**src/rtl/cla_nibble_sequencer_if.sv**
```systemverilog
// Bundle between the nibble sequencer and its environment: operand request,
// result return, and the nibble-wide link to the shared 4-bit CLA stage.
interface cla_nibble_sequencer_if #(
   parameter int NIBBLES = 4
);
   localparam int W = 4 * NIBBLES;

   logic          in_valid;
   logic          in_ready;
   logic [W-1:0]  a;
   logic [W-1:0]  b;
   logic          cin;
   logic          sub;

   logic [3:0]    cla_a;
   logic [3:0]    cla_b;
   logic          cla_cin;
   logic [3:0]    cla_s;
   logic          cla_cout;

   logic          out_valid;
   logic          out_ready;
   logic [W-1:0]  sum;
   logic          cout;
   logic          overflow;

   // environment side: supplies operands, the CLA stage and the result consumer
   modport master (
      output in_valid, a, b, cin, sub, cla_s, cla_cout, out_ready,
      input  in_ready, cla_a, cla_b, cla_cin, out_valid, sum, cout, overflow
   );

   modport slave (
      input  in_valid, a, b, cin, sub, cla_s, cla_cout, out_ready,
      output in_ready, cla_a, cla_b, cla_cin, out_valid, sum, cout, overflow
   );
endinterface

```
**src/rtl/cla_nibble_sequencer.sv**
```systemverilog
// Word adder/subtractor that walks one external 4-bit CLA stage across the
// operand, least significant nibble first, one nibble per clock.
//
// state | meaning
// IDLE  | waiting for operands, in_ready high
// RUN   | feeding nibble k to the CLA stage, capturing sum/carry each edge
// DONE  | result presented with out_valid, held until out_ready
module cla_nibble_sequencer #(
   parameter int NIBBLES = 4
) (
   input  logic                   clk,
   input  logic                   rst,
   cla_nibble_sequencer_if.slave  bus
);
   localparam int W  = 4 * NIBBLES;
   localparam int KW = (NIBBLES > 1) ? $clog2(NIBBLES) : 1;
   localparam logic [KW-1:0] K_LAST = KW'(NIBBLES - 1);

   typedef enum logic [1:0] {
      S_IDLE = 2'd0,
      S_RUN  = 2'd1,
      S_DONE = 2'd2
   } state_t;

   state_t         state;
   state_t         state_nxt;

   logic [W-1:0]   a_reg;
   logic [W-1:0]   b_reg;
   logic [W-1:0]   sum_reg;
   logic           carry_reg;
   logic           cout_reg;
   logic           ovf_reg;
   logic [KW-1:0]  k;

   logic           accept;
   logic           last_nib;
   logic [3:0]     nib_a;
   logic [3:0]     nib_b;

   assign accept   = bus.in_valid & bus.in_ready;
   assign last_nib = (k == K_LAST);

   // nibble select by compare rather than a computed part-select keeps the
   // index width independent of NIBBLES
   always_comb begin
      nib_a = '0;
      nib_b = '0;
      for (int i = 0; i < NIBBLES; i++) begin
         if (k == KW'(i)) begin
            nib_a = a_reg[4*i +: 4];
            nib_b = b_reg[4*i +: 4];
         end
      end
   end

   always_ff @(posedge clk or posedge rst) begin
      if (rst) begin
         state <= S_IDLE;
      end else begin
         state <= state_nxt;
      end
   end

   always_comb begin
      state_nxt = state;
      case (state)
         S_IDLE:  if (accept)        state_nxt = S_RUN;
         S_RUN:   if (last_nib)      state_nxt = S_DONE;
         S_DONE:  if (bus.out_ready) state_nxt = S_IDLE;
         default:                    state_nxt = S_IDLE;
      endcase
   end

   always_comb begin
      bus.in_ready  = 1'b0;
      bus.out_valid = 1'b0;
      bus.cla_a     = 4'h0;
      bus.cla_b     = 4'h0;
      bus.cla_cin   = 1'b0;
      case (state)
         S_IDLE: bus.in_ready = 1'b1;
         S_RUN: begin
            bus.cla_a   = nib_a;
            bus.cla_b   = nib_b;
            bus.cla_cin = carry_reg;
         end
         S_DONE: bus.out_valid = 1'b1;
         default: ;
      endcase
   end

   always_ff @(posedge clk or posedge rst) begin
      if (rst) begin
         a_reg     <= '0;
         b_reg     <= '0;
         sum_reg   <= '0;
         carry_reg <= 1'b0;
         cout_reg  <= 1'b0;
         ovf_reg   <= 1'b0;
         k         <= '0;
      end else begin
         case (state)
            S_IDLE: begin
               if (accept) begin
                  a_reg     <= bus.a;
                  b_reg     <= bus.sub ? ~bus.b : bus.b;
                  carry_reg <= bus.sub | bus.cin;
                  sum_reg   <= '0;
                  k         <= '0;
               end
            end
            S_RUN: begin
               for (int i = 0; i < NIBBLES; i++) begin
                  if (k == KW'(i)) sum_reg[4*i +: 4] <= bus.cla_s;
               end
               carry_reg <= bus.cla_cout;
               if (last_nib) begin
                  k        <= '0;
                  cout_reg <= bus.cla_cout;
                  // carry into the MSB is recovered from the sum bit
                  ovf_reg  <= bus.cla_cout ^ (nib_a[3] ^ nib_b[3] ^ bus.cla_s[3]);
               end else begin
                  k <= k + 1'b1;
               end
            end
            default: ;
         endcase
      end
   end

   assign bus.sum      = sum_reg;
   assign bus.cout     = cout_reg;
   assign bus.overflow = ovf_reg;

endmodule

```
**src/flat_wrapper.sv**
```systemverilog
// flat-port wrapper written by rule: the top's interface ports become plain ports
module cla_nibble_sequencer_flat 
#(
   parameter int NIBBLES = 4
)
  (clk, rst, bus_in_valid, bus_a, bus_b, bus_cin, bus_sub, bus_cla_s, bus_cla_cout, bus_out_ready, bus_in_ready, bus_cla_a, bus_cla_b, bus_cla_cin, bus_out_valid, bus_sum, bus_cout, bus_overflow);
  cla_nibble_sequencer_if #(.NIBBLES(NIBBLES)) bus_i ();
  input  logic clk;
  input  logic rst;
  input wire logic [$bits(bus_i.in_valid)-1:0] bus_in_valid;
  input wire logic [$bits(bus_i.a)-1:0] bus_a;
  input wire logic [$bits(bus_i.b)-1:0] bus_b;
  input wire logic [$bits(bus_i.cin)-1:0] bus_cin;
  input wire logic [$bits(bus_i.sub)-1:0] bus_sub;
  input wire logic [$bits(bus_i.cla_s)-1:0] bus_cla_s;
  input wire logic [$bits(bus_i.cla_cout)-1:0] bus_cla_cout;
  input wire logic [$bits(bus_i.out_ready)-1:0] bus_out_ready;
  output wire logic [$bits(bus_i.in_ready)-1:0] bus_in_ready;
  output wire logic [$bits(bus_i.cla_a)-1:0] bus_cla_a;
  output wire logic [$bits(bus_i.cla_b)-1:0] bus_cla_b;
  output wire logic [$bits(bus_i.cla_cin)-1:0] bus_cla_cin;
  output wire logic [$bits(bus_i.out_valid)-1:0] bus_out_valid;
  output wire logic [$bits(bus_i.sum)-1:0] bus_sum;
  output wire logic [$bits(bus_i.cout)-1:0] bus_cout;
  output wire logic [$bits(bus_i.overflow)-1:0] bus_overflow;
  assign bus_i.in_valid = bus_in_valid;
  assign bus_i.a = bus_a;
  assign bus_i.b = bus_b;
  assign bus_i.cin = bus_cin;
  assign bus_i.sub = bus_sub;
  assign bus_i.cla_s = bus_cla_s;
  assign bus_i.cla_cout = bus_cla_cout;
  assign bus_i.out_ready = bus_out_ready;
  assign bus_in_ready = bus_i.in_ready;
  assign bus_cla_a = bus_i.cla_a;
  assign bus_cla_b = bus_i.cla_b;
  assign bus_cla_cin = bus_i.cla_cin;
  assign bus_out_valid = bus_i.out_valid;
  assign bus_sum = bus_i.sum;
  assign bus_cout = bus_i.cout;
  assign bus_overflow = bus_i.overflow;
  cla_nibble_sequencer #(.NIBBLES(NIBBLES)) u_core (.clk(clk), .rst(rst), .bus(bus_i));
endmodule
```
**config.mk**
```make
export PLATFORM = ihp-sg13g2
export DESIGN_NAME = cla_nibble_sequencer_flat
export DESIGN_NICKNAME = d
export VERILOG_FILES = /design/src/rtl/cla_nibble_sequencer_if.sv /design/src/rtl/cla_nibble_sequencer.sv /design/src/flat_wrapper.sv
export SDC_FILE = /design/constraint.sdc
export NUM_CORES = 1
export LEC_CHECK = 0
export BUFFER_PORTS_ARGS = -buffer_cell sg13g2_buf_2
export CORE_MARGIN = 25
export CORE_UTILIZATION = 28
export CTS_BUF_LIST = sg13g2_buf_4
export DETAILED_ROUTE_END_ITERATION = 6
export HOLD_SLACK_MARGIN = 0.12
export PLACE_DENSITY = 0.5
export SKIP_LAST_GASP = 1
export SYNTH_ARGS = -nofsm -noshare
export SYNTH_HDL_FRONTEND = slang
export SYNTH_SLANG_ARGS = --single-unit
export TNS_END_PERCENT = 30
```
**constraint.sdc**
```tcl
create_clock -name clk -period 1.33 [get_ports clk]
set_input_delay 0.266 -clock clk [delete_from_list [all_inputs] [get_ports clk]]
set_output_delay 0.266 -clock clk [all_outputs]
set_load 0.01 [all_outputs]
```
==> results.md, run 1 <==
Final layout:
- The register cell area after layout is 2700 sq um.
- The final core area utilization is 33.6%.
- The repair_antennas step left the layout with diodes totalling 0.
- The area growth from synthesis to layout is 16.9%.
- The layout has 1,090 filler cells.
- The footprint of the multi-input gates is 1880 sq um.
- For this run, the post-layout net count is 351.
- The post-route netlist has 33.9% of its cells at a drive strength greater than 1.

Clock tree:
- The CTS root buffer is buf_4.
- Clock latency on the worst-skew pair, taken at its later pin, is 0.23 ns.
- The number of CTS-inserted buffers is 9.
- After clock tree synthesis, the clock-pin slew on the worst setup and hold paths is 0.05 ns.
- The maximum buffer depth of the clock tree is 2.
- The number of H-tree branching levels is 3.
- The clock tree from TritonCTS is done.
- The TritonCTS sink count is 55.

Worst setup path:
- On the critical path, the stage with the largest delay is an instance of mux4_1.
- The critical path is of the reg2out type.
- The largest fanout of any net on the critical path is 6.
- The critical path starts at u_core.k[1]$_DFFE_PP0P_.
- For the worst setup path, the data arrival time is 1.00 ns.
- The longest individual stage delay on the worst path is 0.30 ns.
- STA classifies the critical path startpoint as a flip-flop.
- The signal on the critical path passes through mux4_1 > and2_1 > buf_2.
- The count of buffer and inverter cells on the critical path is 1.
- The origin of the critical flop-to-flop path is u_core.state[1]$_DFFE_PP0P_.
- The kind of cell with the highest combined delay on the critical path is multiplexers.
- The critical path data required time is 1.06 ns.
- The critical path endpoint category is an output pin.

Die:
- The I/O pin count is 72.
- The floorplan has 34 rows.
- The initial standard-cell utilization of the core is 28.7%.
- The region available for standard cell placement spans 16,800 sq um.
- The floorplan step defined a die boundary enclosing 32,900 sq um.
- The horizontal die dimension is 181 um.
- For this floorplan the total number of well-tap instances is 0.
- The die is 181 um tall.

Route:
- The average via count per standard cell is 5.74.
- The total detailed-routing wirelength is 9.71 mm.
- The detailed-router iteration count before antenna repair is 4.
- After detailed routing, the average wire length per cell comes to 31.6 um.
- The post-detailed-route count of antenna-violating nets is 0.
- In the routed design, unresolved DRC markers number 0.
- The detailed router finished its first iteration with 58 violations.
- The routed layout has 1,762 vias.

STA:
- The relative max-transition margin is 90.8%.
- The worst-case clock skew is 0.00589 ns.
- The number of slew-limit violations in the final report is 0.
- Setup violations remaining at the end of the flow were counted as 0.
- Setup repair after global routing could not meet its margin everywhere.
- For the final routed database, the setup TNS stands at 0 ns.
- For this run, the top clock speed supported by timing is 792 MHz.
- The number of hold violations in the final report is 0.
- The post-route worst hold slack is 0.219 ns.
- The clock period minus worst slack is 1.26 ns.
- The number of max-fanout violations in the final report was 0.
- The slew at the pin closest to its max-slew limit is 0.232 ns.
- The worst path uses 95.0% of the clock period.

Synth:
- After synthesis the netlist holds a flip-flop and latch count of 55.
- The number of cells produced by synthesis is 212.
- The total number of yosys warnings is 1.
- The total nets after synthesis is 255.
- Counting distinct cell types in the post-synthesis netlist gives 27.
- Each instance of the synthesized netlist takes up on average 22.8 sq um.
- The register area share after synthesis is 55.7%.
- The cell area after synthesis is 4840 sq um.

Run status:
- The flow ran to the end, and the final reports show no timing, DRC or antenna violations.

Placed design:
- The placer's final routability congestion estimate is 0.534.
- Buffers placed on the I/O ports in this run total 71.
- Detailed placement ended at an HPWL of 7.86 mm.

Global routing:
- The first global-routing pass estimated 14.6 mm of wire.
- The via count of the first global-routing pass is 2,034.
- The final global-route overflow total is 0.
- The number of antenna violations at the first check in global routing was 0.
- The largest net degree at the start of global routing is 9.
- In the global route stage, overall resource usage came out at 4.10%.

Power and ir drop:
- The leakage power figure is 0.730 uW.
- IR analysis of the VDD net gives a maximum drop of 8.19 mV.
- The total power divided by cell area is 1140 nW/um^2.

Run:
- The number of max-capacitance violations reported is 0.

Hold path:
- The startpoint identified for the worst hold timing path is bus_a[12].
- The worst hold-check path type is in2reg.
## repair_timing
item | CTS | global route
endpoints found under the setup margin | 8 | 8
hold buffers | 0 | 0
pin swaps | 1 | 0
setup buffers | 1 | 1
resized for setup | 4 | 3
## Yosys cell counts, drive strengths merged
library cell | count | area [sq um]
dfrbpq | 55 | 2690
a22oi | 2 | 21.7
nor3 | 1 | 9.07
inv | 6 | 34.5
buf | 15 | 234
or4 | 1 | 14.5
xnor2 | 18 | 261
or2 | 1 | 9.07
mux4 | 8 | 305
nor2 | 3 | 29.0
and2 | 13 | 118
o21ai | 21 | 191
nand2b | 5 | 50.8
nand3 | 2 | 18.1
a21oi | 3 | 43.5
nand3b | 1 | 12.7
nand2 | 22 | 163
mux2 | 34 | 617
xor2 | 1 | 14.5
## through the flow
stage | power, uW | std cells | setup WS (ns) | area, sq um
2_1_floorplan | 5220 | 212 | 0.383 | 4840
3_3_place_gp | 5890 | 295 | 0.174 | 5490
3_5_place_dp | 5900 | 295 | 0.182 | 5490
4_1_cts | 6530 | 306 | -0.000909 | 5640
5_1_grt | 6840 | 307 | -0.0163 | 5660
6_report | 6420 | 307 | 0.0672 | 5660
## layout make-up
cell class | instances | area share, %
Clock buffer | 9 | 2.31
Clock inverter | 1 | 0.0962
Inverter | 6 | 0.641
Multi-Input combinational cell | 136 | 33.2
Sequential cell | 55 | 47.7
Timing Repair Buffer | 100 | 16.0
## metal layers
metal | GRT usage (%) | wire (um) | vias to the layer above
Metal1 | - | - | 965
Metal2 | 9.02 | 4660 | 788
Metal3 | 7.50 | 5020 | 9
Metal4 | 0 | 31 | 0
Metal5 | 0 | 0 | -
## placed cells by master, fill, tap and decap left out, drive strengths merged
cell type  Yosys  routed
a21oi          3       3
a22oi          2       2
and2          13      13
buf           15     109
dfrbpq        55      55
inv            6       7
mux2          34      34
mux4           8       8
nand2         22      22
nand2b         5       5
nand3          2       2
nand3b         1       1
nor2           3       3
nor3           1       1
o21ai         21      21
or2            1       1
or4            1       1
xnor2         18      18
xor2           1       1
## logic make-up after synthesis
kind of cell           synth area share, %
AO/OA/AOI/OAI                         5.28
flip-flops                            55.7
multiplexers                          19.0
buffers and inverters                 5.55
AND/OR/NAND/NOR                       8.77
XOR/XNOR                              5.70
## final timing paths
kind,end,depth (start not counted),slack [ns]
worst min register to register,u_core.b_reg[5]$_DFFE_PP0P_,2,0.29
worst min-delay path,u_core.a_reg[12]$_DFFE_PP0P_,2,0.22
worst max register to register,u_core.b_reg[2]$_DFFE_PP0P_,7,0.19
max in group asynchronous,u_core.b_reg[1]$_DFFE_PP0P_,4,0.71
min in group asynchronous,u_core.bus.sum[6]$_DFFE_PP0P_,2,0.27
worst max-delay path,bus_cla_a[3],3,0.07
## power breakdown
part / internal [uW] / switching, uW
clock network: 252 / 339
logic: 1300 / 950
registers: 3300 / 283
total: 4850 / 1570
(Power assumes the default switching activity.)
==> run 2: changes to the inputs <==
ABC_AREA = 1   (was default)
==> run 2 against run 1 <==
  * Design area barely moved
  * Clock power grew 1%
  * Largest power group unchanged
  * Via count increased by 17%
  * Worst hold slack worse by 0.010 ns
  * Highest routed layer unchanged
  * Largest cell class unchanged
  * Cell count grew 20%
  * Critical path depth grew 4
==> results.md, run 2 <==
Final layout:
- Commonest non-fill, non-tap cells in the layout: buf_2 (77), dfrbpq_1 (53), nand2_1 (39), o21ai_1 (30), buf_1 (30) (was buf_2 (79), dfrbpq_1 (52), mux2_1 (34), nand2_1 (21), o21ai_1 (21)).
- The count of nets after finishing is 413 (was 351).
- The number of fill cells came to 1,071 (was 1,090).
- The fraction of final layout cells with drive strength greater than 1 was 28.7% (was 33.9%).
- The post-layout instance count excluding filler cells is 369 (was 307).
- The number of diodes added for antenna fixing is 0 (unchanged).
- The area added between synthesis and finish is 20.1% (was 16.9%).
- The most frequent standard cell in the layout excluding fill and tap cells is buf_2 (unchanged).
- The final core area utilization is 35.1% (was 33.6%).

Worst setup path:
- The arrival time of the worst setup path came to 1.04 ns (was 1.00 ns).
- The critical path endpoint category is an output pin (unchanged).
- The kind of critical path is reg2out (unchanged).
- The kind of start point of the critical path is a flip-flop (unchanged).
- Worst-path cell chain: buf_1 > buf_1 > nand3_1 > nand2_1 > nor2_1 > nor2_2 > buf_2 (was mux4_1 > and2_1 > buf_2).
- The largest fanout of any net on the critical path came to 6 (unchanged).
- The longest individual stage delay on the worst path is 0.24 ns (was 0.30 ns).
- The slowest cell on the critical path is dfrbpq_2 (was mux4_1).
- The critical path data required time is 1.06 ns (about the same).
- Counting stages on the worst path, the most repeated cell is buf_1.

Power and ir drop:
- The relative contribution of the clock network to total power was 9.2% (about the same).
- The switching component of the power is 1900 uW (was 1570 uW).
- The leakage power figure is 0.676 uW (was 0.730 uW).
- The total power is 6500 uW (was 6420 uW).
- The fraction of power consumed by combinational cells is 34.5% (was 35.1%).
- The switching share of power was 29.2% (was 24.5%).
- The maximum vdd drop came to 10.7 mV (was 8.19 mV).
- The internal power summed over all cells is 4600 uW (was 4850 uW).
- The total power divided by cell area came to 1150 nW/um^2 (was 1140 nW/um^2).
- The power share of the sequential group is 56.3% (was 55.7%).

Global routing:
- The via count of the first global-routing pass is 2,247 (was 2,034).
- The largest net degree at the start of global routing is 9 (unchanged).
- The final global-route overflow total came to 0 (unchanged).
- The number of antenna violations at the first check in global routing is 0 (unchanged).
- The global-route wire length before repair is 15.1 mm (was 14.6 mm).
- The global-route total usage across every layer came to 4.39% (was 4.10%).

Route:
- The average via count per standard cell is 5.60 (was 5.74).
- The number of DRC markers in iteration 0 is 44 (was 58).
- The number of vias in the routed layout was 2,067 (was 1,762).
- The total detailed-routing wirelength was 10.5 mm (was 9.71 mm).
- The total length of routed Metal4 wires is 58 um (was 31 um).
- The detailed-router iteration count before antenna repair came to 4 (unchanged).
- The Metal2 wire length is 6.01 mm (was 4.66 mm).
- The Metal3 wirelength from detailed routing is 4.38 mm (was 5.02 mm).
- The post-detailed-route DRC marker count came to 0 (unchanged).
- The average wire per standard cell is 28.3 um (was 31.6 um).
- The post-detailed-route count of antenna-violating nets is 0 (unchanged).

Clock tree:
- The CTS root buffer was buf_4 (unchanged).
- The TritonCTS sink count is 55 (unchanged).
- The clock latency on the worst-skew pair is 0.24 ns (was 0.23 ns).
- The maximum buffer depth of the clock tree is 2 (unchanged).
- The total of hold buffers inserted after clock tree synthesis is 0 (unchanged).
- The number of CTS-inserted buffers was 9 (unchanged).
- The post-CTS clock slew at the launch and capture registers of the worst setup and hold paths is 0.05 ns (about the same).
- The number of H-tree branching levels is 3 (unchanged).
- The clock tree from TritonCTS was done (unchanged).

Synth:
- The share of Yosys cell area claimed by the top area cell type is 57.2% (was 55.7%).
- The post-synthesis register bit count is 55 (unchanged).
- The register area share after synthesis is 57.2% (was 55.7%).
- The most frequent cell after synthesis was dfrbpq_1 (unchanged).
- The number of cells produced by synthesis is 265 (was 212).
- The cell taking the most area after synthesis is dfrbpq_1 (unchanged).
- The total number of yosys warnings came to 1 (unchanged).
- The number of distinct library cell variants in the gate-level netlist after synthesis is 23 (was 27).
- The post-synthesis area per instance came to 17.8 sq um (was 22.8 sq um).
- The total nets after synthesis is 308 (was 255).
- The most used flip-flop cell after synthesis is dfrbpq_1 (unchanged).
- The cell area after synthesis is 4710 sq um (was 4840 sq um).
- Most frequent cells after synthesis: dfrbpq_1 (55), nand2_1 (41), o21ai_1 (30) (was dfrbpq_1 (55), mux2_1 (34), nand2_1 (21), o21ai_1 (21), xnor2_1 (18)).
- Cell types occupying the most area after synthesis: dfrbpq_1 (57%), nand2_1 (6.3%), o21ai_1 (5.8%), mux2_1 (5.4%), xnor2_1 (4.9%) (was dfrbpq_1 (56%), mux2_1 (13%), mux4_1 (6.3%), xnor2_1 (5.4%), o21ai_1 (3.9%)).

Placed design:
- The number of port buffers is 71 (unchanged).
- The HPWL after detailed placement is 8.40 mm (was 7.86 mm).
- The cell total after placement is 350 (was 295).
- The placer's final routability congestion estimate was 0.470 (was 0.534).

STA:
- The number of max-fanout violations in the final report was 0 (unchanged).
- Unrepaired setup endpoints after global routing: true (unchanged).
- The number of hold violations in the final report was 0 (unchanged).
- The slew at the pin closest to its max-slew limit is 0.348 ns (was 0.232 ns).
- The clock period minus worst slack is 1.30 ns (was 1.26 ns).
- The final critical-path share of the clock period is 98.1% (was 95.0%).
- The number of slew-limit violations in the final report is 0 (unchanged).
- The worst-case clock skew is 0.00460 ns (was 0.00589 ns).
- The relative max-transition margin is 86.1% (was 90.8%).
- The maximum achievable frequency is 766 MHz (was 792 MHz).
- The final number of setup-violating endpoints is 0 (unchanged).

Die:
- The core area is 16,100 sq um (was 16,800 sq um).
- The initial standard-cell utilization of the core is 29.3% (was 28.7%).
- The height of the die is 180 um (was 181 um).
- The total die area was 32,300 sq um (was 32,900 sq um).
- The number of placement rows is 33 (was 34).
- The tap cell instance count is 0 (unchanged).
- The I/O pin count is 72 (unchanged).
- The horizontal die dimension came to 180 um (was 181 um).

Hold path:
- The worst hold-check path type is in2reg (unchanged).

Run status:
- Result of the run: completed (unchanged).

Run:
- The number of max-capacitance violations reported is 0 (unchanged).
[run 2: changes by cell type after synthesis, moves of 8 or more]
cell,delta
mux2_1,-20
inv_1,+8
mux4_1,-8
a22oi_1,+10
o21ai_1,+9
a21oi_1,+23
nor2_1,+24
and2_1,-13
nand2_1,+20
[run 2: cell type report]
type,instances,area (sq um),share of cell area [%]
clock buffer,9,131,2.31
inverter,18,122,2.15
sequential,55,2700,47.7
multi-input combinational,178,1770,31.2
timing repair buffer,108,940,16.6
clock inverter,1,5.44,0.0962
[run 2: through the flow]
stage	setup WS [ns]	hold WS [ns]	setup TNS, ns	instance area (sq um)
global placement	0.145	0.279	0	5410
floorplan	0.383	0.268	0	4720
global route	-0.0637	0.178	-0.430	5660
CTS	-0.00891	0.198	-0.0110	5620
detailed placement	0.136	0.282	0	5410
finish	0.0251	0.209	0	5660
[run 2: final timing paths]
check,start,to,slack (ns),cells past startpoint
hold reg to reg,u_core.bus.cout$_DFFE_PP0P_,u_core.bus.cout$_DFFE_PP0P_,0.29,2
min in group asynchronous,rst,u_core.bus.sum[15]$_DFFE_PP0P_,0.28,2
hold / removal,bus_out_ready,u_core.state[1]$_DFFE_PP0P_,0.21,3
max in group asynchronous,rst,u_core.a_reg[14]$_DFFE_PP0P_,0.68,4
setup reg to reg,u_core.k[0]$_DFFE_PP0P_,u_core.bus.sum[3]$_DFFE_PP0P_,0.19,7
setup / recovery,u_core.k[0]$_DFFE_PP0P_,bus_cla_b[3],0.03,7
[run 2: cell families after synthesis]
| family | synth area share (%) |
|---|---|
| and+or+nand+nor | 13.4 |
| AOI/OAI and AO/OA | 13.0 |
| DFF | 57.2 |
| buffers and inverters | 5.81 |
| xor gates and xnor gates | 5.24 |
| muxes | 5.39 |
[run 2: power by group through the flow]
stage | registers, uW | clock network, uW | logic, uW
3_5_place_dp | 3690 | 0 | 2130
6_report | 3660 | 598 | 2240
2_1_floorplan | 3630 | 0 | 1400
4_1_cts | 3660 | 620 | 2230
3_3_place_gp | 3690 | 0 | 2110
5_1_grt | 3720 | 676 | 2530
[run 2: per-layer routing]
metal,GRT usage (%),share of wire (%),up-vias
Metal5,0,0,-
Metal3,6.85,42,6
Metal4,0,0.55,0
Metal2,11.2,58,928
Metal1,-,-,1133
[run 2: what timing repair did]
action	4_1_cts	5_1_grt
resized for setup	5	7
setup endpoints to repair	9	9
pin swaps	2	6
setup buffers	6	3
[run 2: critical path: cells and delay by family (launching register included)]
family                 cells  cell delay, ns
flip-flops                 1            0.24
buffers and inverters      3            0.28
AND/OR/NAND/NOR            4            0.27
==> run 3: changes to the inputs <==
BUFFER_PORTS_ARGS = default   (was -buffer_cell sg13g2_buf_2)
CORE_MARGIN = 20   (was 25)
DONT_BUFFER_PORTS = 1   (was default)
PLACE_DENSITY = 0.45   (was 0.5)
==> run 3 against run 2 <==
  * Non-clock buffer count decreased by 73
  * Utilization is 3.4 points lower
  * Worst hold slack worse by 0.057 ns
  * Wire length is 3.5% lower
  * Flip-flop and latch count did not move
  * Sequential share of layout area increased by 5.2 points
  * Register-to-register slack got worse by 0.03 ns
  * Sequential power is 2% higher
  * Setup slack gained 0.036 ns
  * Critical path depth did not move
  * First-iteration DRC count grew 57%
  * Clock power increased by 3.5%
  * Largest cell class unchanged
  * Highest routed layer unchanged
==> results.md, run 3 (synthesis results as in run 2) <==
STA:
- The maximum achievable frequency is 788 MHz (was 766 MHz).
- The clock period minus worst slack is 1.27 ns (was 1.30 ns).
- The relative max-transition margin is 88.4% (was 86.1%).
- The number of hold violations in the final report is 0 (unchanged).
- The number of slew-limit violations in the final report is 0 (unchanged).
- The worst-case clock skew is 0.00494 ns (was 0.00460 ns).
- The number of max-fanout violations in the final report is 0 (unchanged).
- Unrepaired setup endpoints after global routing: true (unchanged).
- The final worst setup slack is 0.0609 ns (was 0.0251 ns).
- The final number of setup-violating endpoints is 0 (unchanged).
- The final critical-path share of the clock period was 95.4% (was 98.1%).
- The slew at the pin closest to its max-slew limit was 0.290 ns (was 0.348 ns).

Route:
- The total detailed-routing wirelength is 10.1 mm (was 10.5 mm).
- The detailed-router iteration count before antenna repair came to 4 (unchanged).
- The average via count per standard cell is 6.41 (was 5.60).
- The post-detailed-route DRC marker count came to 0 (unchanged).
- The post-detailed-route count of antenna-violating nets is 0 (unchanged).
- The number of vias in the routed layout is 1,896 (was 2,067).
- The average wire per standard cell was 34.1 um (was 28.3 um).
- The number of DRC markers in iteration 0 came to 69 (was 44).

Worst setup path:
- The kind of start point of the critical path is a flip-flop (unchanged).
- The capture point of the worst reg-to-reg path is u_core.bus.sum[4]$_DFFE_PP0P_ (was u_core.bus.sum[3]$_DFFE_PP0P_).
- Worst-path cell chain: buf_2 > nor2_2 > buf_2 > nand2_2 > nand2_1 > nor2_1 > nor2_2 (was buf_1 > buf_1 > nand3_1 > nand2_1 > nor2_1 > nor2_2 > buf_2).
- The flop-to-flop setup slack is 0.16 ns (was 0.19 ns).
- The slowest cell on the critical path is dfrbpq_2 (unchanged).
- The longest individual stage delay on the worst path is 0.21 ns (was 0.24 ns).
- The kind of critical path is reg2out (unchanged).
- The kind of cell with the highest combined delay on the critical path was simple AND/OR/NAND/NOR gates (was buffers and inverters).
- The largest fanout of any net on the critical path is 6 (unchanged).
- The critical path data required time is 1.06 ns (about the same).
- The worst-case reg-to-reg path depth is 8 (was 7).
- The arrival time of the worst setup path is 1.00 ns (was 1.04 ns).
- The origin of the critical flop-to-flop path is u_core.state[0]$_DFFE_PP0P_ (was u_core.k[0]$_DFFE_PP0P_).
- The count of buffer and inverter cells on the critical path came to 2 (was 3).
- The critical path endpoint category is an output pin (unchanged).

Final layout:
- The fraction of final layout cells with drive strength greater than 1 is 16.2% (was 28.7%).
- The count of nets after finishing is 340 (was 413).
- Commonest non-fill, non-tap cells in the layout: dfrbpq_1 (53), nand2_1 (39), o21ai_1 (30), nor2_1 (22), buf_1 (19) (was buf_2 (77), dfrbpq_1 (53), nand2_1 (39), o21ai_1 (30), buf_1 (30)).
- The number of diodes added for antenna fixing is 0 (unchanged).
- The area added between synthesis and finish is 8.35% (was 20.1%).
- The most frequent standard cell in the layout excluding fill and tap cells is dfrbpq_1 (was buf_2).
- The post-route cell area is 5110 sq um (was 5660 sq um).

Run:
- The number of max-capacitance violations reported is 0 (unchanged).

Power and ir drop:
- The total power divided by cell area is 1230 nW/um^2 (was 1150 nW/um^2).
- The maximum vdd drop is 13.6 mV (was 10.7 mV).
- The leakage power figure is 0.707 uW (was 0.676 uW).

Clock tree:
- The post-CTS clock slew at the launch and capture registers of the worst setup and hold paths is 0.05 ns (about the same).
- The maximum buffer depth of the clock tree is 2 (unchanged).
- The number of H-tree branching levels was 3 (unchanged).
- The TritonCTS sink count is 55 (unchanged).
- The clock latency on the worst-skew pair was 0.24 ns (about the same).
- The clock tree from TritonCTS was done (unchanged).
- The number of CTS-inserted buffers is 9 (unchanged).
- The CTS root buffer is buf_4 (unchanged).

Die:
- The height of the die is 170 um (was 180 um).
- The initial standard-cell utilization of the core is 29.3% (unchanged).
- The number of placement rows is 33 (unchanged).
- The tap cell instance count came to 0 (unchanged).
- The I/O pin count is 72 (unchanged).
- The horizontal die dimension is 170 um (was 180 um).
- The total die area is 28,800 sq um (was 32,300 sq um).
- The core area is 16,100 sq um (unchanged).

Placed design:
- The post-detailed-placement cell area came to 4790 sq um (was 5410 sq um).
- The post-placement setup slack is 0.123 ns (was 0.136 ns).
- The number of port buffers was 0 (was 71).
- The placer's final routability congestion estimate is 0.483 (was 0.470).
- The HPWL after detailed placement is 7.77 mm (was 8.40 mm).

Global routing:
- The via count of the first global-routing pass is 2,005 (was 2,247).
- The final global-route overflow total is 0 (unchanged).
- The global-route total usage across every layer is 4.91% (was 4.39%).
- The global-route wire length before repair was 14.9 mm (was 15.1 mm).
- The largest net degree at the start of global routing is 18 (was 9).
- The number of antenna violations at the first check in global routing is 0 (unchanged).

Hold path:
- The number of cells on the worst hold path came to 1 (was 3).
- The worst hold-check path type is in2reg (unchanged).
- The launch instance of the worst min-delay path is bus_a[8] (was bus_out_ready).
- The worst hold path endpoint is u_core.a_reg[8]$_DFFE_PP0P_ (was u_core.state[1]$_DFFE_PP0P_).

Run status:
- Result of the run: completed (unchanged).
run 3: how the worst max path moves through the flow:
stage / from / slack, ns / cells past startpoint / to
floorplan: rst / 0.38 / 1 / u_core.a_reg[0]$_DFFE_PP0P_
global placement: u_core.k[0]$_DFFE_PP0P_ / 0.12 / 5 / bus_cla_a[0]
detailed placement: u_core.k[0]$_DFFE_PP0P_ / 0.12 / 7 / bus_cla_a[3]
CTS: u_core.k[0]$_DFFE_PP0P_ / -0.03 / 5 / bus_cla_a[0]
global route: u_core.k[0]$_DFFE_PP0P_ / -0.03 / 7 / bus_cla_a[3]
finish: u_core.k[0]$_DFFE_PP0P_ / 0.06 / 7 / bus_cla_b[3]
run 3: area by class of cell:
type                    count  area [sq um]
inverters                  18           122
clock inverters             1          5.44
clock buffers               9           131
multi-input cells         178          1800
repair buffers             35           356
fillers                  1079         11000
flip-flops and latches     55          2700
run 3: repair_timing:
action                                 in CTS  in global routing
endpoints found under the hold margin       0                  2
gates resized for setup                     6                 13
hold buffers                                0                  2
pin swaps                                   1                  6
setup endpoints to repair                   8                  8
setup buffers                               2                  6
run 3: stage by stage:
stage | utilization [%] | TNS [ns] | power, uW | std cells | hold slack [ns]
after CTS | 30.9 | -0.122 | 6250 | 288 | 0.130
after global routing | 31.7 | -0.125 | 6730 | 296 | 0.119
final | 31.7 | 0 | 6300 | 296 | 0.152
after floorplan | - | 0 | 5030 | 265 | 0.268
after detailed placement | 29.8 | 0 | 5550 | 276 | 0.284
after global placement | 29.8 | 0 | 5550 | 276 | 0.280
run 3: metal layers:
layer / wire [um] / vias up / share of wire [%] / GRT usage (%)
Metal5: 0 / - / 0 / 0
Metal2: 5510 / 898 / 55 / 12.3
Metal1: - / 984 / - / -
Metal3: 4510 / 14 / 45 / 7.88
Metal4: 66 / 0 / 0.65 / 0
run 3: report_power, final:
part / switching, uW / internal, uW / total (uW)
registers: 383 / 3360 / 3750
clock network: 366 / 253 / 619
logic: 1130 / 808 / 1940
total: 1880 / 4420 / 6300
